The PDK used here is IHP SG13G2 with a modified .lib file: the timing, capacitance and power values were changed, while the .lef, .gds and wire RC files are unchanged. All results below are for the modified .lib, and differ from what the original PDK gives.

$ cat config.mk
export PLATFORM = ihp-sg13g2
export DESIGN_NAME = camera_frame_source
export DESIGN_NICKNAME = d
export VERILOG_FILES = /design/src/rtl/camera_pkg.sv /design/src/rtl/camera_pattern_gen.sv /design/src/rtl/camera_frame_source.sv
export SDC_FILE = /design/constraint.sdc
export NUM_CORES = 1
export LEC_CHECK = 0
export BUFFER_PORTS_ARGS = -buffer_cell sg13g2_buf_2
export CORE_MARGIN = 20
export CORE_UTILIZATION = 30
export DETAILED_ROUTE_END_ITERATION = 7
export LIB_FILES = /design/modified/sg13g2_stdcell_typ_1p20V_25C.lib
export PLACE_DENSITY = 0.54
export RECOVER_POWER = 25
export REMOVE_ABC_BUFFERS = 1
export SYNTH_ARGS = -nofsm -noshare
export SYNTH_HDL_FRONTEND = slang
export SYNTH_SLANG_ARGS = --single-unit
export TNS_END_PERCENT = 10
$ cat constraint.sdc
create_clock -name clk -period 1.2 [get_ports clk]
set_clock_uncertainty 0.05 [all_clocks]
set_input_delay 0.24 -clock clk [delete_from_list [all_inputs] [get_ports clk]]
set_output_delay 0.24 -clock clk [all_outputs]
set_load 0.02 [all_outputs]
$ cat src/rtl/camera_pkg.sv
`default_nettype none
// ============================================================================
//  Module      : camera_pkg
//  Description : Shared types and helpers for the synthetic camera source.
//                Holds the pixel size, the handshake state encoding and the
//                test-pattern pixel function.
//  Revision    : 1.0 - initial release
// ============================================================================
package camera_pkg;

    localparam int unsigned PIXEL_BITS = 24;

    typedef enum logic [1:0] {
        IDLE = 2'd0,
        ACK  = 2'd1,
        GEN  = 2'd2,
        HOLD = 2'd3
    } state_t;

    // Test pattern: R = x, G = y, B = x + y, all modulo 256.
    // The callers pass only the low byte of each coordinate, because the
    // pattern wraps every 256 pixels.
    function automatic logic [PIXEL_BITS-1:0] pixel_rgb(input logic [7:0] x,
                                                        input logic [7:0] y);
        logic [7:0] sum;
        sum = x + y;
        return {x, y, sum};
    endfunction

endpackage

`default_nettype wire

$ cat src/rtl/camera_pattern_gen.sv
`default_nettype none
// ============================================================================
//  Module      : camera_pattern_gen
//  Description : Combinational word builder. Turns the coordinate of the
//                leftmost pixel into one BUS_WIDTH word of BUS_WIDTH/24
//                consecutive pattern pixels. Pixel k sits in bits
//                [24k+23:24k].
//  Revision    : 1.0 - initial release
// ============================================================================
module camera_pattern_gen
    import camera_pkg::*;
#(
    parameter int unsigned BUS_WIDTH = 96,
    parameter int unsigned XW        = 10,
    parameter int unsigned YW        = 9
) (
    input  logic [XW-1:0]        x,
    input  logic [YW-1:0]        y,
    output logic [BUS_WIDTH-1:0] word
);

    localparam int unsigned c_ppw = BUS_WIDTH / PIXEL_BITS;

    // Each pixel slot gets its own column offset. The arithmetic is done
    // modulo 256, which is all that the pattern needs.
    for (genvar k = 0; k < c_ppw; k++) begin : g_pixel
        assign word[k*PIXEL_BITS +: PIXEL_BITS] = pixel_rgb(8'(x) + 8'(k), 8'(y));
    end

endmodule

`default_nettype wire

$ cat src/rtl/camera_frame_source.sv
`default_nettype none
// ============================================================================
//  Module      : camera_frame_source
//  Description : Synthesizable image-sensor stand-in. Produces one frame of
//                RGB test-pattern pixels, one BUS_WIDTH word per request,
//                over a ready / in_progress / valid handshake. The last word
//                of the frame is flagged with frame_end.
//  Revision    : 1.0 - initial release
// ============================================================================
module camera_frame_source
    import camera_pkg::*;
#(
    parameter int unsigned BUS_WIDTH    = 96,
    parameter int unsigned FRAME_WIDTH  = 640,
    parameter int unsigned FRAME_HEIGHT = 480,
    parameter int unsigned LATENCY      = 4
) (
    input  logic                 clk,
    input  logic                 rst,
    input  logic                 recieve_ready,
    output logic                 in_progress,
    output logic [BUS_WIDTH-1:0] data,
    output logic                 data_valid,
    output logic                 frame_end
);

    localparam int unsigned c_ppw = BUS_WIDTH / PIXEL_BITS;
    localparam int unsigned c_xw  = (FRAME_WIDTH  > 1) ? $clog2(FRAME_WIDTH)  : 1;
    localparam int unsigned c_yw  = (FRAME_HEIGHT > 1) ? $clog2(FRAME_HEIGHT) : 1;
    localparam int unsigned c_cw  = (LATENCY      > 1) ? $clog2(LATENCY)      : 1;

    state_t                 r_state;
    logic [c_cw-1:0]        r_cnt;
    logic [c_xw-1:0]        r_x;
    logic [c_yw-1:0]        r_y;
    logic                   r_in_progress;
    logic                   r_data_valid;
    logic                   r_frame_end;
    logic [BUS_WIDTH-1:0]   r_data;

    logic [BUS_WIDTH-1:0]   w_word;
    logic                   w_last_col;
    logic                   w_last_row;

    camera_pattern_gen #(
        .BUS_WIDTH (BUS_WIDTH),
        .XW        (c_xw),
        .YW        (c_yw)
    ) u_pattern (
        .x    (r_x),
        .y    (r_y),
        .word (w_word)
    );

    assign w_last_col = ((32'(r_x) + c_ppw) == FRAME_WIDTH);
    assign w_last_row = (32'(r_y) == (FRAME_HEIGHT - 1));

    // Handshake FSM with latency countdown, pixel position and output registers.
    always_ff @(posedge clk) begin
        if (rst) begin
            r_state       <= IDLE;
            r_cnt         <= '0;
            r_x           <= '0;
            r_y           <= '0;
            r_in_progress <= 1'b0;
            r_data_valid  <= 1'b0;
            r_frame_end   <= 1'b0;
            r_data        <= '0;
        end else begin
            case (r_state)
                // IDLE and HOLD accept a request identically; a held
                // frame_end means the next word starts a new frame.
                IDLE, HOLD: begin
                    if (recieve_ready) begin
                        r_state       <= ACK;
                        r_in_progress <= 1'b1;
                        r_data_valid  <= 1'b0;
                        r_frame_end   <= 1'b0;
                        if (r_frame_end) begin
                            r_x <= '0;
                            r_y <= '0;
                        end
                    end
                end
                // The consumer dropping its request starts production.
                ACK: begin
                    if (!recieve_ready) begin
                        r_state <= GEN;
                        r_cnt   <= c_cw'(LATENCY - 1);
                    end
                end
                GEN: begin
                    if (r_cnt == '0) begin
                        r_state       <= HOLD;
                        r_data        <= w_word;
                        r_data_valid  <= 1'b1;
                        r_in_progress <= 1'b0;
                        r_frame_end   <= w_last_col && w_last_row;
                        if (w_last_col) begin
                            r_x <= '0;
                            // Past the last line y parks until the restart.
                            if (!w_last_row) begin
                                r_y <= r_y + c_yw'(1);
                            end
                        end else begin
                            r_x <= r_x + c_xw'(c_ppw);
                        end
                    end else begin
                        r_cnt <= r_cnt - c_cw'(1);
                    end
                end
                default: begin
                    r_state <= IDLE;
                end
            endcase
        end
    end

    assign in_progress = r_in_progress;
    assign data_valid  = r_data_valid;
    assign frame_end   = r_frame_end;
    assign data        = r_data;

endmodule

`default_nettype wire

$ cat ihp-sg13g2_excerpts/config.mk
# Excerpt of ihp-sg13g2/config.mk
# The design's config.mk overrides what is set with ?=.
export DONT_USE_CELLS += \
sg13g2_lgcp_1 \
sg13g2_sighold \
sg13g2_slgcp_1 \
sg13g2_dfrbp_2
export IO_PLACER_V ?= Metal2
export IO_PLACER_H ?= Metal3
export MIN_ROUTING_LAYER    ?= Metal2
export MAX_ROUTING_LAYER    ?= Metal5
$ cat ihp-sg13g2_excerpts/tech.lef
# Excerpt of ihp-sg13g2/lef/sg13g2_tech.lef
LAYER Metal1
  TYPE ROUTING ;
  DIRECTION HORIZONTAL ;
  PITCH 0.42 ;
  WIDTH 0.16 ;
END Metal1
LAYER Metal2
  TYPE ROUTING ;
  DIRECTION VERTICAL ;
  PITCH 0.48 ;
  WIDTH 0.20 ;
END Metal2
LAYER Metal3
  TYPE ROUTING ;
  DIRECTION HORIZONTAL ;
  PITCH 0.42 ;
  WIDTH 0.20 ;
END Metal3
LAYER Metal4
  TYPE ROUTING ;
  DIRECTION VERTICAL ;
  PITCH 0.48 ;
  WIDTH 0.20 ;
END Metal4
LAYER Metal5
  TYPE ROUTING ;
  DIRECTION HORIZONTAL ;
  PITCH 0.42 ;
  WIDTH 0.20 ;
END Metal5
# Excerpt of ihp-sg13g2/lef/sg13g2_stdcell.lef
SITE CoreSite
  CLASS CORE ;
  SIZE 0.48 BY 3.78 ;
END CoreSite
$ cat ihp-sg13g2_excerpts/setRC.tcl
# Excerpt of ihp-sg13g2/setRC.tcl
# Resistance in kohm and capacitance in pF, per um of wire. Final timing uses extracted values instead.
set_layer_rc -layer Metal2 -resistance 2.53519E-03 -capacitance 1.69121E-04
set_layer_rc -layer Metal3 -resistance 1.54329E-03 -capacitance 1.82832E-04
set_layer_rc -layer Metal4 -resistance 6.31424E-04 -capacitance 1.66454E-04
set_layer_rc -layer Metal5 -resistance 6.84051E-04 -capacitance 8.57431E-05
set_wire_rc -signal -resistance 2.07259E-03 -capacitance 1.73072E-04
set_wire_rc -clock -resistance 2.48603E-03 -capacitance 1.44812E-04
$ cat ihp-sg13g2_excerpts/modified/cells.lib
/* modified .lib: these are not the original PDK's values */
/* An excerpt, not the whole library; the values are the modified ones that the flow read. It holds,
   for a selection of cell families, the type with the most total area after synthesis (run 1). Some
   cells of the worst setup path after synthesis (run 1) are included. Delay tables are given for
   some arcs of that path, cut to the rows and columns near its slews and loads. Where several
   tables fit an arc's edges, the slowest sets its delay; tables that set no delay on this path are
   left out. Further tables are examples, with their first few index points only. Other cells,
   attributes and tables are omitted. */
/* /design/modified/sg13g2_stdcell_typ_1p20V_25C.lib (modified) */
library (sg13g2_stdcell_typ_1p20V_25C) {
  delay_model : table_lookup;
  capacitive_load_unit (1,pf);
  leakage_power_unit : "1pW";
  time_unit : "1ns";
  voltage_unit : "1V";
  input_threshold_pct_fall : 50;
  input_threshold_pct_rise : 50;
  nom_voltage : 1.2;
  output_threshold_pct_fall : 50;
  output_threshold_pct_rise : 50;
  slew_lower_threshold_pct_fall : 20;
  slew_lower_threshold_pct_rise : 20;
  slew_upper_threshold_pct_fall : 80;
  slew_upper_threshold_pct_rise : 80;
  power_lut_template (POWER_7x7ds1) {
    variable_1 : input_transition_time;
    variable_2 : total_output_net_capacitance;
  }
  lu_table_template (TIMING_DELAY_7x7ds1) {
    variable_1 : input_net_transition;
    variable_2 : total_output_net_capacitance;
  }
  power_lut_template (passive_POWER_7x1ds1) {
    variable_1 : input_transition_time;
  }
  cell (sg13g2_a21oi_1) {
    area : 9.072;
    cell_leakage_power : 251.849;
    pin (Y) {
      direction : "output";
      function : "!((A1*A2)+B1)";
    }
    pin (A1) {
      direction : "input";
      capacitance : 0.00298378;
    }
    pin (A2) {
      direction : "input";
      capacitance : 0.003019;
    }
    pin (B1) {
      direction : "input";
      capacitance : 0.00284951;
    }
  }
  cell (sg13g2_a21oi_2) {
    area : 14.5152;
    pin (Y) {
      direction : "output";
      function : "!((A1*A2)+B1)";
      timing () {
        related_pin : "A1";
        timing_sense : negative_unate;
        timing_type : combinational;
        cell_fall (TIMING_DELAY_7x7ds1) {
          index_1 ("0.174, 0.3294");
          index_2 ("0.001, 0.0468");
          values ( \
            "0.0483992, 0.127493", \
            "0.0623688, 0.16252" \
          );
        }
      }
    }
    pin (A1) {
      direction : "input";
      capacitance : 0.00575491;
    }
    pin (A2) {
      direction : "input";
      capacitance : 0.00601948;
    }
    pin (B1) {
      direction : "input";
      capacitance : 0.00558371;
    }
  }
  cell (sg13g2_and2_1) {
    area : 9.072;
    cell_leakage_power : 177.517;
    pin (X) {
      direction : "output";
      function : "(A*B)";
      timing () {
        related_pin : "A";
        timing_sense : positive_unate;
        timing_type : combinational;
        cell_rise (TIMING_DELAY_7x7ds1) {
          index_1 ("0.0186, 0.0966");
          index_2 ("0.001, 0.0234, 0.039");
          values ( \
            "0.0556899, 0.113469, 0.150179", \
            "0.0827292, 0.141326, 0.177972" \
          );
        }
      }
    }
    pin (A) {
      direction : "input";
      capacitance : 0.00259341;
    }
    pin (B) {
      direction : "input";
      capacitance : 0.00258684;
    }
  }
  cell (sg13g2_buf_1) {
    area : 7.2576;
    cell_leakage_power : 188.642;
    pin (X) {
      direction : "output";
      function : "A";
      internal_power () {
        related_pin : "A";
        rise_power (POWER_7x7ds1) {
          index_1 ("0.0186, 0.0966");
          index_2 ("0.001, 0.0234, 0.039");
          values ( \
            "0.00565728, 0.00606318, 0.00605275", \
            "0.00538862, 0.00572132, 0.00579735" \
          );
        }
      }
    }
    pin (A) {
      direction : "input";
      capacitance : 0.00278397;
    }
  }
  cell (sg13g2_buf_8) {
    area : 23.5872;
    pin (X) {
      direction : "output";
      function : "A";
      timing () {
        related_pin : "A";
        timing_sense : positive_unate;
        timing_type : combinational;
        cell_rise (TIMING_DELAY_7x7ds1) {
          index_1 ("0.0186, 0.0966, 0.174");
          index_2 ("0.001, 0.1872, 0.312");
          values ( \
            "0.0318461, 0.0733653, 0.0983695", \
            "0.0533967, 0.0955861, 0.120505", \
            "0.0674173, 0.110726, 0.135592" \
          );
        }
      }
    }
    pin (A) {
      direction : "input";
      capacitance : 0.0105359;
    }
  }
  cell (sg13g2_dfrbpq_1) {
    area : 48.9888;
    cell_leakage_power : 602.409;
    pin (Q) {
      direction : "output";
      function : "IQ";
      timing () {
        related_pin : "CLK";
        timing_sense : non_unate;
        timing_type : rising_edge;
        cell_rise (TIMING_DELAY_7x7ds1) {
          index_1 ("0.0186, 0.0966, 0.174");
          index_2 ("0.001, 0.0234");
          values ( \
            "0.10004, 0.141796", \
            "0.124085, 0.166209", \
            "0.140513, 0.18256" \
          );
        }
      }
    }
    pin (CLK) {
      direction : "input";
      capacitance : 0.00285277;
      internal_power () {
        rise_power (passive_POWER_7x1ds1) {
          index_1 ("0.0186, 0.0966");
          values ( \
            "0.012041, 0.0116199" \
          );
        }
      }
    }
    pin (D) {
      direction : "input";
      capacitance : 0.00146221;
    }
    pin (RESET_B) {
      direction : "input";
      capacitance : 0.00523926;
    }
    ff (IQ,IQN) {
      clear : "RESET_B'";
      clocked_on : "CLK";
      next_state : "D";
    }
  }
  cell (sg13g2_inv_1) {
    area : 5.4432;
    cell_leakage_power : 119.076;
    pin (Y) {
      direction : "output";
      function : "!(A)";
      timing () {
        related_pin : "A";
        timing_sense : negative_unate;
        timing_type : combinational;
        cell_rise (TIMING_DELAY_7x7ds1) {
          index_1 ("0.0186, 0.0966, 0.174");
          index_2 ("0.001, 0.0234, 0.039");
          values ( \
            "0.0121332, 0.0500892, 0.0756008", \
            "0.0235017, 0.0751536, 0.101682", \
            "0.029181, 0.0950077, 0.12463" \
          );
        }
      }
    }
    pin (A) {
      direction : "input";
      capacitance : 0.00289612;
    }
  }
  cell (sg13g2_mux2_1) {
    area : 18.144;
    cell_leakage_power : 544.409;
    pin (X) {
      direction : "output";
      function : "(!S*A0)+(S*A1)";
      timing () {
        related_pin : "A0";
        timing_sense : positive_unate;
        timing_type : combinational;
        cell_rise (TIMING_DELAY_7x7ds1) {
          index_1 ("0.0186, 0.0966, 0.174");
          index_2 ("0.001, 0.0234");
          values ( \
            "0.0451022, 0.0854183", \
            "0.0653764, 0.105882", \
            "0.0791729, 0.120189" \
          );
        }
      }
    }
    pin (A0) {
      direction : "input";
      capacitance : 0.0030308;
    }
    pin (A1) {
      direction : "input";
      capacitance : 0.00314422;
    }
    pin (S) {
      direction : "input";
      capacitance : 0.00550484;
    }
  }
  cell (sg13g2_nand2_1) {
    area : 7.2576;
    cell_leakage_power : 97.4947;
    pin (Y) {
      direction : "output";
      function : "!(A*B)";
      internal_power () {
        related_pin : "B";
        rise_power (POWER_7x7ds1) {
          index_1 ("0.0186, 0.0966, 0.174");
          index_2 ("0.001, 0.0234, 0.039");
          values ( \
            "0.00163043, 0.00175375, 0.00173312", \
            "0.00150292, 0.00163996, 0.00164431", \
            "0.00160016, 0.00158842, 0.00161944" \
          );
        }
      }
    }
    pin (A) {
      direction : "input";
      capacitance : 0.00352083;
    }
    pin (B) {
      direction : "input";
      capacitance : 0.00363331;
    }
  }
  cell (sg13g2_nand3_1) {
    area : 9.072;
    pin (Y) {
      direction : "output";
      function : "!(A*B*C)";
      timing () {
        related_pin : "C";
        timing_sense : negative_unate;
        timing_type : combinational;
        cell_fall (TIMING_DELAY_7x7ds1) {
          index_1 ("0.0186, 0.0966, 0.174");
          index_2 ("0.001, 0.0234");
          values ( \
            "0.0622947, 0.209839", \
            "0.0903533, 0.243902", \
            "0.108879, 0.272699" \
          );
        }
      }
    }
    pin (A) {
      direction : "input";
      capacitance : 0.00351332;
    }
    pin (B) {
      direction : "input";
      capacitance : 0.00367158;
    }
    pin (C) {
      direction : "input";
      capacitance : 0.00363459;
    }
  }
  cell (sg13g2_nor2_1) {
    area : 7.2576;
    cell_leakage_power : 98.679;
    pin (Y) {
      direction : "output";
      function : "!(A+B)";
    }
    pin (A) {
      direction : "input";
      capacitance : 0.00261498;
    }
    pin (B) {
      direction : "input";
      capacitance : 0.00251039;
    }
  }
  cell (sg13g2_nor4_2) {
    area : 21.7728;
    pin (Y) {
      direction : "output";
      function : "!(A+B+C+D)";
      timing () {
        related_pin : "B";
        timing_sense : negative_unate;
        timing_type : combinational;
        cell_rise (TIMING_DELAY_7x7ds1) {
          index_1 ("0.0966, 0.174");
          index_2 ("0.001, 0.0468, 0.078");
          values ( \
            "0.138361, 0.428303, 0.622431", \
            "0.155698, 0.450599, 0.645137" \
          );
        }
      }
    }
    pin (A) {
      direction : "input";
      capacitance : 0.00495264;
    }
    pin (B) {
      direction : "input";
      capacitance : 0.00491676;
    }
    pin (C) {
      direction : "input";
      capacitance : 0.00487797;
    }
    pin (D) {
      direction : "input";
      capacitance : 0.00475921;
    }
  }
  cell (sg13g2_o21ai_1) {
    area : 9.072;
    cell_leakage_power : 203.89;
    pin (Y) {
      direction : "output";
      function : "!((A1+A2)*B1)";
      timing () {
        related_pin : "A1";
        timing_sense : negative_unate;
        timing_type : combinational;
        cell_rise (TIMING_DELAY_7x7ds1) {
          index_1 ("0.0186, 0.0966");
          index_2 ("0.001, 0.0234, 0.039");
          values ( \
            "0.0561469, 0.187847, 0.278027", \
            "0.0800926, 0.215067, 0.305484" \
          );
        }
      }
    }
    pin (A1) {
      direction : "input";
      capacitance : 0.00397843;
    }
    pin (A2) {
      direction : "input";
      capacitance : 0.00394191;
    }
    pin (B1) {
      direction : "input";
      capacitance : 0.00378736;
    }
  }
  cell (sg13g2_or2_1) {
    area : 9.072;
    cell_leakage_power : 255.067;
    pin (X) {
      direction : "output";
      function : "(A+B)";
      timing () {
        related_pin : "A";
        timing_sense : positive_unate;
        timing_type : combinational;
        cell_rise (TIMING_DELAY_7x7ds1) {
          index_1 ("0.0186, 0.0966");
          index_2 ("0.001, 0.0234");
          values ( \
            "0.0428387, 0.0929792", \
            "0.0710831, 0.121621" \
          );
        }
      }
    }
    pin (A) {
      direction : "input";
      capacitance : 0.00207375;
    }
    pin (B) {
      direction : "input";
      capacitance : 0.00192958;
    }
  }
  cell (sg13g2_tiehi) {
    area : 7.2576;
    cell_leakage_power : 83.6152;
    pin (L_HI) {
      direction : "output";
      function : "1";
    }
  }
  cell (sg13g2_xnor2_1) {
    area : 14.5152;
    cell_leakage_power : 317.47;
    pin (Y) {
      direction : "output";
      function : "!(A^B)";
      timing () {
        related_pin : "B";
        timing_sense : positive_unate;
        timing_type : combinational;
        when : "A";
        cell_rise (TIMING_DELAY_7x7ds1) {
          index_1 ("0.0966, 0.174");
          index_2 ("0.001, 0.0234, 0.039");
          values ( \
            "0.0902979, 0.151796, 0.190681", \
            "0.109511, 0.171814, 0.210885" \
          );
        }
      }
    }
    pin (A) {
      direction : "input";
      capacitance : 0.00618397;
    }
    pin (B) {
      direction : "input";
      capacitance : 0.00559714;
    }
  }
}
# results with the modified .lib
-- Use of the excerpt's cells after synthesis (run 1)
- cells by type (cell ; number ; area (um2)):
    dfrbpq_1 ; 71 ; 3478.2
    buf_1 ; 87 ; 631.4
    nand2_1 ; 74 ; 537.1
    a21oi_1 ; 56 ; 508.0
    nor2_1 ; 51 ; 370.1
    xnor2_1 ; 25 ; 362.9
    o21ai_1 ; 27 ; 244.9
    nand3_1 ; 15 ; 136.1
    and2_1 ; 10 ; 90.7
    nor4_2 ; 4 ; 87.1
    mux2_1 ; 4 ; 72.6
    or2_1 ; 7 ; 63.5
    inv_1 ; 9 ; 49.0
    buf_8 ; 1 ; 23.6
    a21oi_2 ; 1 ; 14.5
    tiehi ; 1 ; 7.3
    types not in the excerpt (15) ; 74 ; 818.1
    total ; 517 ; 7495.1

-- Cell delays on the worst setup path before layout (run 1)
OpenSTA, ideal clock, no wires.
- path kind: flip-flop to flip-flop
- clock arrival at the launching flip-flop: 0.0000 ns
- arcs (cell ; arc ; edges ; slew at the input (ns) ; fanout ; load (pF) ; cell delay (ns) ; output arrival (ns)):
    dfrbpq_1 ; CLK -> Q ; rise -> rise ; 0.0000 ; 1 ; 0.0107 ; 0.1124 ; 0.1124
    buf_8 ; A -> X ; rise -> rise ; 0.0348 ; 6 ; 0.0206 ; 0.0407 ; 0.1531
    nand3_1 ; C -> Y ; rise -> fall ; 0.0140 ; 5 ; 0.0149 ; 0.1518 ; 0.3049
    nor4_2 ; B -> Y ; fall -> rise ; 0.1570 ; 3 ; 0.0121 ; 0.2229 ; 0.5278
    a21oi_2 ; A1 -> Y ; rise -> fall ; 0.1770 ; 10 ; 0.0376 ; 0.1121 ; 0.6400
    nor4_2 ; C -> Y ; fall -> rise ; 0.0881 ; 1 ; 0.0056 ; 0.1476 ; 0.7875
    xnor2_1 ; B -> Y ; rise -> rise ; 0.1254 ; 1 ; 0.0026 ; 0.1018 ; 0.8893
    nor2_1 ; B -> Y ; rise -> fall ; 0.0626 ; 1 ; 0.0015 ; 0.0371 ; 0.9264
- arrival: 0.9264 ns
- required time: 1.0713 ns
- path slack: 0.1449 ns

# results with the modified .lib
==> results of run 1 <==
[state kept, by name, indices dropped and copies added (netlist names)]
signal       count
frame_end        1
data            47
r_x              8
in_progress      1
r_state          2
r_y              9
r_cnt            2
data_valid       1
[cell families (layout without fill, tap and decap cells)]
logic type,Yosys count,after routing,synth area share [%]
simple gates,210,210,23.7
mux,4,4,0.968
other cells,2,75,0.194
buf+inv,97,187,9.39
flops,71,71,46.4
compound gates,101,101,13.1
xor+xnor,32,32,6.20
[report_power, final]
group	internal (mW)	switching, mW	total [mW]
registers	3.60	0.0292	3.62
clock network	1.98	0.934	2.91
logic	0.0948	0.236	0.331
total	5.67	1.20	6.87
[repair_timing]
| item | in CTS | in global routing |
|---|---|---|
| hold buffers | 0 | 0 |
| endpoints found under the setup margin | 0 | 2 |
| gates resized for setup | 0 | 1 |
[layout make-up]
class	instances	area, µm²
multi-input combinational	347	3300
timing repair buffer	152	1210
clock buffer	17	749
tie	75	544
clock inverter	9	49.0
inverter	9	49.0
sequential	71	3480
fill	1591	15000
[worst max path at each step]
stage                   from  endpoint  slack [ns]  cells after the start
2_1_floorplan     r_state[0]    r_x[8]       -1.29                      5
3_3_place_gp      r_state[0]  data[78]        0.12                      8
3_5_place_dp   recieve_ready    r_y[4]        0.09                      8
4_1_cts           r_state[0]    r_x[6]        0.10                      8
5_1_grt           r_state[0]  data[78]        0.01                      8
6_report              r_x[3]    r_y[1]        0.11                      7
[worst max-delay path: stages (launching register included)]
cell,delay [ns]
dfrbpq_1,0.13
nand3_1,0.14
nor4_2,0.23
a21oi_2,0.08
buf_1,0.09
nor3_1,0.14
nand2b_1,0.12
a21oi_1,0.04
[routing by layer]
layer | share of wire [%] | vias to the layer above | wire [µm]
Metal1 | - | 1976 | -
Metal2 | 54 | 1559 | 8310
Metal3 | 46 | 17 | 7030
Metal4 | 0.46 | 0 | 71
Metal5 | 0 | - | 0
[layout by cell type, fill, tap and decap left out]
cell      netlist  final
or2_1           7      7
nor4_2          4      4
nor3_2          1      1
a21o_1          5      5
and4_1          2      2
nor4_1          3      3
or3_1           2      2
buf_16          0     16
a22oi_1         6      6
buf_2           0     61
nand3_1        15     15
nor2b_1         6      6
xor2_1          7      7
buf_1          87     91
nand3b_1        3      3
and2_1         10     10
dfrbpq_1       71     71
nand4_1         2      2
a221oi_1        6      6
xnor2_1        25     25
a21oi_2         1      1
nand2b_2        0      1
tielo           1      4
tiehi           1     71
nor2_2          2      2
a21oi_1        56     56
nor2_1         51     51
buf_8           1      1
nand2b_1       10      9
o21ai_1        27     27
nor3_1         18     18
nand2_1        74     74
mux2_1          4      4
inv_1           9     18
[metrics by stage]
stage,cells,TNS [ns]
final,680,0
after floorplan,502,-56.46
after global placement,654,0
after CTS,680,0
after detailed placement,654,0
after global routing,680,0
==> key figures, run 1 <==
CTS
  – Clock transition at the registers of the reported paths: 0.01 ns
  – Clock Tree Root: buf_8
  – Max clock buf depth: 2
  – CTS tree: built
  – Worst skew pair latency: 0.17 ns
  – # Post-CTS Setup Buffers: 0
  – H-tree levels: 4
  – CTS Buf Count: 17
  – CTS sink cnt: 71

Synthesis
  – Syn Std Cell Area: approximately 7500 µm²
  – Yosys warns: 1
  – Yosys reg bits: 71
  – Synth top area cells: dfrbpq_1 (46%), buf_1 (8.4%), nand2_1 (7.2%)
  – Most instantiated library cell after synthesis: buf_1
  – Cells after synthesis: a little over 500
  – Post-synth top cells: buf_1 (87), nand2_1 (74), dfrbpq_1 (71), a21oi_1 (56), nor2_1 (51)
  – Leading area contributor after synthesis: dfrbpq_1
  – Cell variety after synth: 31
  – Post-synth top area share: 46.4%
  – Sequential area share after synthesis: between 40 and 50%
  – Top FF cell, synth: dfrbpq_1
  – Syn_area_per_cell: 14.5 µm²

Setup path
  – CP Capture Type: register
  – Data required, critical path: 1.24 ns
  – R2r setup slk: ~0.11 ns
  – RR Endpoint: r_y[1]
  – Crit Path Max Fanout: 8
  – Arr. time, crit path: 1.14 ns
  – Reg2reg start: r_x[3]
  – Crit Path Category: reg -> reg
  – Setup crit start kind: register
  – R2r worst-path depth: 7

Layout
  – Finished Cell Area: between 9000 and 10000 µm²
  – Antenna Cells: 0
  – Synth-to-Final Area Change: 25.2%
  – Nets: 676
  – Final Util: approximately two fifths
  – Ratio of cells with drive above 1 in the final layout: 12.8%

STA
  – Highest clock rate: 917 MHz
  – Final setup margin: 0.109 ns
  – Worst-Margin Slew: 0.245 ns
  – RSZ-0062 raised after global routing: no
  – Final Hold Viols: 0
  – Final setup fails: 0
  – Fin Hold WS: 0.143 ns
  – Slew margin rel.: about nine tenths
  – Fin crit share: 90.9%
  – Max-fanout violation count: 1
  – Clock period minus worst slack: between 1 and 1.5 ns
  – Final Max Tran Viols: 0

Floorplanning
  – DIE WIDTH: around 200 µm
  – Core Rows: 41
  – IO Count: 102
  – Die Ht: approximately 200 µm
  – Die Area: 39200 µm²
  – Initial core utilization: a little under a third
  – Taps Inserted: 0
  – Core area: 24400 µm²

Detailed routing
  – Routed vias: 3552
  – DR iter-0 viols: 126
  – ANT nets after route: 0
  – Via density: 5.22
  – Drt wl/cell: about 23 µm
  – Router iterations before antenna repair: 4
  – Detailed Route WL: 15400 µm
  – Drc violations: 0

Run
  – Max-Cap Viols: 0

Min path
  – Hold path cells: 2
  – Hold Path Origin: data[3]
  – Hold EP: data[3]
  – Worst hold path type: reg -> reg

Global route
  – GRT Metal3 Usage: 9.00%
  – First-pass GRT wire length: between 20000 and 25000 µm
  – Top Usage Layer GRT: Metal2
  – Largest net degree at the start of global routing: 17
  – Vias in the first global route: roughly 3.7k
  – GR Overflow Total: 0
  – Metal4 Usage GRT: 0%
  – Total Routing Usage GR: 5.36%
  – Routing usage on Metal2: between 10% and 20%
  – Antenna violations before repair: 0

Power and ir drop
  – Leak pwr: 1420 nW
  – Total power: between 6 and 7 mW
  – Max IR drop VDD: ~18 mV
  – Pwr Density: approximately 730 nW/µm²

Place
  – Dpl hpwl: roughly 12000 µm
  – DP Worst Slack: 0.0903 ns
  – PortBufs: 97
  – Routability cong.: around 0.55
  – DP Area: about 8700 µm²

Status
  – Violated checks: max-fanout violations
  – Status: finished, violations left
Power figures use the tool's default switching activity.
==> run 2, diff against run 1 <==
- CORE_ASPECT_RATIO: default -> 1.1
# results with the modified .lib
==> run 2 against run 1 <==
Compared with the run above:
- the run still ends with max-fanout violations unresolved
- combinational power fell by 1%
- power about the same
- non-clock buffer count down 4
- setup slack about the same
- via count fell by 0.82%
- clock-buffer cell count did not move
- critical path depth unchanged
- sequential share of layout area grew 0.11 points
- largest cell class unchanged
==> key figures, run 2 (same netlist as run 1, synthesis figures left out) <==
Floorplanning
  – Core area: 24400 µm² (about the same)
  – DIE WIDTH: 191 µm (-3.7%)
  – Initial core utilization: 30.7% (about the same)
  – IO Count: 102 (unchanged)
  – Die Ht: 206 µm (+3.9%)
  – Taps Inserted: 0 (unchanged)
  – Die Area: 39200 µm² (about the same)
  – Core Rows: 43 (+4.9%)

Detailed routing
  – Detailed Route WL: 15400 µm (about the same)
  – Via density: 5.21 (-0.23%)
  – Routed vias: 3523 (-0.82%)
  – Drt wl/cell: 22.8 µm (+0.63%)
  – Router iterations before antenna repair: 4 (unchanged)
  – Drc violations: 0 (unchanged)
  – DR iter-0 viols: 89 (-29%)
  – ANT nets after route: 0 (unchanged)

Min path
  – Worst hold path type: in -> reg

STA
  – Slew margin rel.: 89.6% (-0.59 points)
  – Final Hold Viols: 0 (unchanged)
  – Clock period minus worst slack: 1.09 ns (-0.000248 ns)
  – Worst-Margin Slew: 0.260 ns (+0.0148 ns)
  – Highest clock rate: 917 MHz (about the same)
  – Final Max Tran Viols: 0 (unchanged)
  – Max-fanout violation count: 1 (unchanged)
  – RSZ-0062 raised after global routing: no
  – Final setup fails: 0 (unchanged)
  – Fin crit share: 90.9% (about the same)

Setup path
  – Crit Path Category: reg -> reg
  – Crit Path Max Fanout: 8 (unchanged)
  – Data required, critical path: 1.24 ns (about the same)
  – Arr. time, crit path: 1.13 ns (about the same)
  – CP Capture Type: register
  – Setup crit start kind: register

Global route
  – GR Overflow Total: 0 (unchanged)
  – Largest net degree at the start of global routing: 17 (unchanged)
  – First-pass GRT wire length: 24000 µm (-0.12%)
  – Vias in the first global route: 3629 (-2.5%)
  – Antenna violations before repair: 0 (unchanged)
  – Total Routing Usage GR: 5.37% (+0.011 points)

CTS
  – Worst skew pair latency: 0.18 ns (about the same)
  – CTS tree: built
  – CTS Buf Count: 17 (unchanged)
  – # Post-CTS Setup Buffers: 0 (unchanged)
  – Max clock buf depth: 2 (unchanged)
  – H-tree levels: 4 (unchanged)
  – Post-CTS sizing: 0 (unchanged)
  – Hold-fix buffers, CTS: 0 (unchanged)
  – Clock transition at the registers of the reported paths: 0.01 ns (about the same)
  – Clock Tree Root: buf_8
  – CTS sink cnt: 71 (unchanged)

Layout
  – Antenna Cells: 0 (unchanged)
  – Nets: 672 (-0.59%)
  – Finished Cell Area: 9360 µm² (-0.29%)
  – Most frequent cells in the layout: buf_1 (83), nand2_1 (74), dfrbpq_1 (71), tiehi (71), buf_2 (65)
  – Final Util: 38.3% (-0.14 points)
  – # fillers: 1596 (+0.31%)
  – Ratio of cells with drive above 1 in the final layout: 13.3% (+0.52 points)
  – Max reg flops: 47 (unchanged)
  – Commonest non-fill, non-tap cell in the layout: buf_1
  – Synth-to-Final Area Change: 24.9%

Run
  – Max-Cap Viols: 0 (unchanged)

Place
  – PortBufs: 97 (unchanged)
  – DP Area: 8630 µm² (-0.27%)
  – Routability cong.: 0.529 (-3.3%)
  – Dpl hpwl: 12400 µm (+0.45%)

Status
  – Status: finished, violations left
  – Violated checks: max-fanout violations

Power and ir drop
  – Pwr Density: 734 nW/µm² (+0.25%)
  – Leak pwr: 1420 nW (+0.30%)
  – Max IR drop VDD: 10.1 mV (-42%)
  – Total power: 6.87 mW (about the same)
==> run 2: changes by cell type in the layout (fill, tap and decap cells not counted), sizes merged <==
| cell | before | now |
|---|---|---|
| buf | 169 | 165 |
==> run 2: final timing paths <==
check | start | end | slack [ns] | depth (start not counted)
setup / recovery | r_y[3] | r_y[2] | 0.11 | 7
hold / removal | rst | data_valid | 0.13 | 2
setup reg to reg | r_y[3] | r_y[2] | 0.11 | 7
hold reg to reg | data[77] | data[77] | 0.14 | 2
==> run 2: area by class of cell <==
| class | count | area (µm²) | share of cell area, % |
|---|---|---|---|
| Clock buffer | 17 | 749 | 8.01 |
| Clock inverter | 9 | 49.0 | 0.523 |
| Inverter | 9 | 49.0 | 0.523 |
| Multi-Input combinational cell | 347 | 3300 | 35.2 |
| Sequential cell | 71 | 3480 | 37.2 |
| Tie cell | 75 | 544 | 5.82 |
| Timing Repair Buffer | 148 | 1190 | 12.7 |
==> run 2: critical path: stages (launching register included) <==
cell and delay [ns]:
dfrbpq_1 0.16, and4_1 0.20, nand4_1 0.18, a21oi_2 0.14, buf_1 0.07, nor3_1 0.05, xnor2_1 0.09, nor2_1 0.06
==> run 2: metal layers <==
layer | GRT usage, % | share of wire [%] | up-vias | routed length (µm)
Metal4 | 0.0801 | 1.3 | 0 | 200
Metal1 | - | - | 1962 | -
Metal3 | 8.44 | 44 | 34 | 6770
Metal5 | 0 | 0 | - | 0
Metal2 | 13.6 | 55 | 1527 | 8450
==> run 2: power by group <==
part	internal, mW	switching (mW)
registers	3.60	0.0302
logic	0.0936	0.233
clock network	1.98	0.934
==> run 2: per-stage QoR <==
stage / worst slack (ns) / hold WS [ns] / TNS, ns / std cells
floorplan: -1.29 / 0.157 / -56.46 / 502
global placement: 0.146 / 0.141 / 0 / 650
detailed placement: 0.103 / 0.144 / 0 / 650
CTS: 0.115 / 0.128 / 0 / 676
global route: 0.0256 / 0.136 / 0 / 676
finish: 0.110 / 0.127 / 0 / 676
==> run 3, diff against run 2 <==
- PLACE_DENSITY: 0.54 -> 0.51
- REMOVE_ABC_BUFFERS: 1 -> default
- SYNTH_HIERARCHICAL: default -> 1
- clock period: 1.2 -> 1.35 ns (I/O delays scaled with it)
# results with the modified .lib
==> run 3 against run 2 <==
Compared with the run above:
- the flow still finishes with violations (max-fanout violations)
- die area rose by 55%
- power is 56% higher
- final cell count grew 77%
- hold slack got worse by 0.017 ns
- maximum frequency is 15% lower
- utilization rose by 0.58 points
- first-iteration DRC count grew to 3.4 times the previous value
- routed wire length grew 97%
- register-to-register slack lost 0.04 ns
- sequential share of layout area fell by 0.89 points
- critical endpoint is now data[55]
- largest power group unchanged
==> key figures, run 3 <==
Setup path
  – CP peak stage delay: 0.17 ns (-0.03 ns)
  – Cell breakdown of the critical path: o21ai_1 > nor2_1 > nor4_2 > buf_1 > o21ai_1 > nand4_1 > nand4_1 > nand4_1 > xnor2_1 > nand2_1 > a21oi_1
  – Cell mode on critical path: nand4_1
  – Setup crit start kind: register
  – Data required, critical path: 1.44 ns (+0.20 ns)
  – Crit Path Category: reg -> reg
  – Top delay family on crit path: simple AND/OR/NAND/NOR gates
  – CP bufs+invs: 1 (unchanged)
  – Arr. time, crit path: 1.37 ns (+0.24 ns)
  – R2r setup slk: 0.07 ns (-0.04 ns)
  – CP max-delay cell: nor4_2
  – CP Capture Type: register
  – Crit Path Max Fanout: 6 (-2)

Min path
  – Worst hold path type: in -> reg

Synthesis
  – Leading area contributor after synthesis: dfrbpq_1
  – Cells after synthesis: 894 (+73%)
  – Cell variety after synth: 36 (+16%)
  – Yosys reg bits: 120 (+69%)
  – Post-synth top area share: 45.9% (-0.51 points)
  – Syn Std Cell Area: 12800 µm² (+71%)
  – Synth top area cells: dfrbpq_1 (46%), nand2_1 (13%), a21oi_1 (9.4%)
  – Most instantiated library cell after synthesis: nand2_1
  – Syn_area_per_cell: 14.3 µm² (-1.2%)
  – Sequential area share after synthesis: 45.9% (-0.51 points)
  – Top FF cell, synth: dfrbpq_1
  – Post-synth top cells: nand2_1 (235), a21oi_1 (132), dfrbpq_1 (120), buf_1 (92), nor2_1 (47)
  – Yosys warns: 4 (+3)

Detailed routing
  – Router iterations before antenna repair: 4 (unchanged)
  – Drc violations: 0 (unchanged)
  – Detailed Route WL: 30400 µm (+97%)
  – Via density: 5.43 (+4.2%)
  – DR iter-0 viols: 306 (+240%)
  – Drt wl/cell: 25.5 µm (+12%)
  – Routed vias: 6487 (+84%)
  – ANT nets after route: 0 (unchanged)

CTS
  – Hold-fix buffers, CTS: 0 (unchanged)
  – H-tree levels: 5 (+1)
  – Max clock buf depth: 3 (+1)
  – Clock Tree Root: buf_8
  – CTS Buf Count: 49 (+32)
  – CTS sink cnt: 120 (+69%)
  – Post-CTS sizing: 0 (unchanged)
  – Clock transition at the registers of the reported paths: 0.01 ns (about the same)
  – CTS tree: built
  – Worst skew pair latency: 0.21 ns (+0.03 ns)

Layout
  – Antenna Cells: 0 (unchanged)
  – Commonest non-fill, non-tap cell in the layout: nand2_1
  – Max reg flops: 96 (+100%)
  – Finished Cell Area: 16200 µm² (+73%)
  – Synth-to-Final Area Change: 26.6%
  – Most frequent cells in the layout: nand2_1 (235), buf_1 (155), a21oi_1 (132)
  – Ratio of cells with drive above 1 in the final layout: 9.97% (-3.3 points)
  – Nets: 1191 (+77%)

Power and ir drop
  – Max IR drop VDD: 19.2 mV (+90%)
  – Leak pwr: 2380 nW (+68%)
  – Pwr Density: 660 nW/µm² (-10%)
  – Total power: 10.7 mW (+56%)

Floorplanning
  – Die Area: 60800 µm² (+55%)
  – Core area: 41700 µm² (+71%)
  – IO Count: 102 (unchanged)
  – Initial core utilization: 30.7% (+0.052 points)
  – Core Rows: 56 (+30%)
  – DIE WIDTH: 237 µm (+24%)
  – Die Ht: 257 µm (+25%)
  – Taps Inserted: 0 (unchanged)

Run
  – Max-Cap Viols: 0 (unchanged)

Place
  – PortBufs: 101 (+4.1%)
  – Routability cong.: 0.479 (-9.4%)
  – DP Worst Slack: 0.0746 ns (-0.0285 ns)
  – DP Area: 14800 µm² (+71%)
  – Dpl hpwl: 24100 µm (+93%)

Status
  – Status: finished, violations left
  – Violated checks: max-fanout violations

STA
  – Fin crit share: 94.8% (+3.9 points)
  – Slew margin rel.: 81.6% (-8.1 points)
  – Fin Hold WS: 0.110 ns (-0.0173 ns)
  – RSZ-0062 raised after global routing: yes
  – Final Max Tran Viols: 0 (unchanged)
  – Clock period minus worst slack: 1.28 ns (+0.189 ns)
  – Highest clock rate: 782 MHz (-15%)
  – Final setup margin: 0.0708 ns (-0.0390 ns)
  – Max-fanout violation count: 1 (unchanged)
  – Final Hold Viols: 0 (unchanged)
  – Final setup fails: 0 (unchanged)
  – Setup TNS: 0 ns (unchanged)
  – Worst-Margin Slew: 0.462 ns (+0.203 ns)

Global route
  – Antenna violations before repair: 0 (unchanged)
  – GR Overflow Total: 0 (unchanged)
  – Largest net degree at the start of global routing: 20 (+3)
  – Vias in the first global route: 6741 (+86%)
  – First-pass GRT wire length: 46100 µm (+93%)
  – Total Routing Usage GR: 6.70% (+1.3 points)
==> run 3: cell type report <==
class,instances,area [µm²]
Multi-Input combinational cell,645,6010
Tie cell,129,936
Timing Repair Buffer,216,1690
Sequential cell,120,5880
Clock buffer,49,1500
Fill cell,2777,25400
Inverter,27,147
Clock inverter,8,43.5
==> run 3: kinds of logic (layout without fill, tap and decap cells) <==
group / Yosys count / in the layout / synth area share (%)
and+or+nand+nor: 385 / 385 / 24.5
AOI/OAI and AO/OA: 188 / 188 / 14.0
DFF: 120 / 120 / 45.9
xor gates and xnor gates: 63 / 63 / 7.14
muxes: 9 / 9 / 1.28
other: 2 / 129 / 0.113
buffers and inverters: 127 / 300 / 7.04
==> run 3: power breakdown <==
part | switching, mW | internal [mW]
Clock | 1.56 | 3.48
Sequential | 0.0166 | 5.32
Combinational | 0.239 | 0.0805
Total | 1.81 | 8.88
==> run 3: path summary, 6_finish.rpt <==
| check | startpoint | to | depth (start not counted) |
|---|---|---|---|
| setup / recovery | r_y[1] | data[55] | 11 |
| hold / removal | rst | r_y[4] | 2 |
| setup reg to reg | r_y[1] | data[55] | 11 |
| hold reg to reg | data[0] | data[0] | 2 |
==> run 3: timing repair <==
item | 4_1_cts | 5_1_grt
endpoints found under the hold margin | 0 | 0
setup buffers | 0 | 1
setup endpoints to repair | 0 | 4
==> run 3: worst reg2reg max path, stage delays in order (launching register included) <==
cell and delay (ns):
dfrbpq_1 0.13, o21ai_1 0.10, nor2_1 0.06, nor4_2 0.17, buf_1 0.09, o21ai_1 0.09, nand4_1 0.10, nand4_1 0.14
nand4_1 0.08, xnor2_1 0.09, nand2_1 0.07, a21oi_1 0.04
==> run 3: metrics by stage <==
step	util (%)	cells
3_3_place_gp	35.4	1136
6_report	38.9	1194
4_1_cts	39.1	1193
3_5_place_dp	35.4	1136
2_1_floorplan	-	1021
5_1_grt	38.9	1194
==> run 3: routing by layer <==
metal	wire, µm	track usage, %	vias to the layer above
Metal2	16400	16.6	2910
Metal3	13200	10.6	101
Metal1	-	-	3474
Metal4	807	0.164	2
Metal5	31	0	-
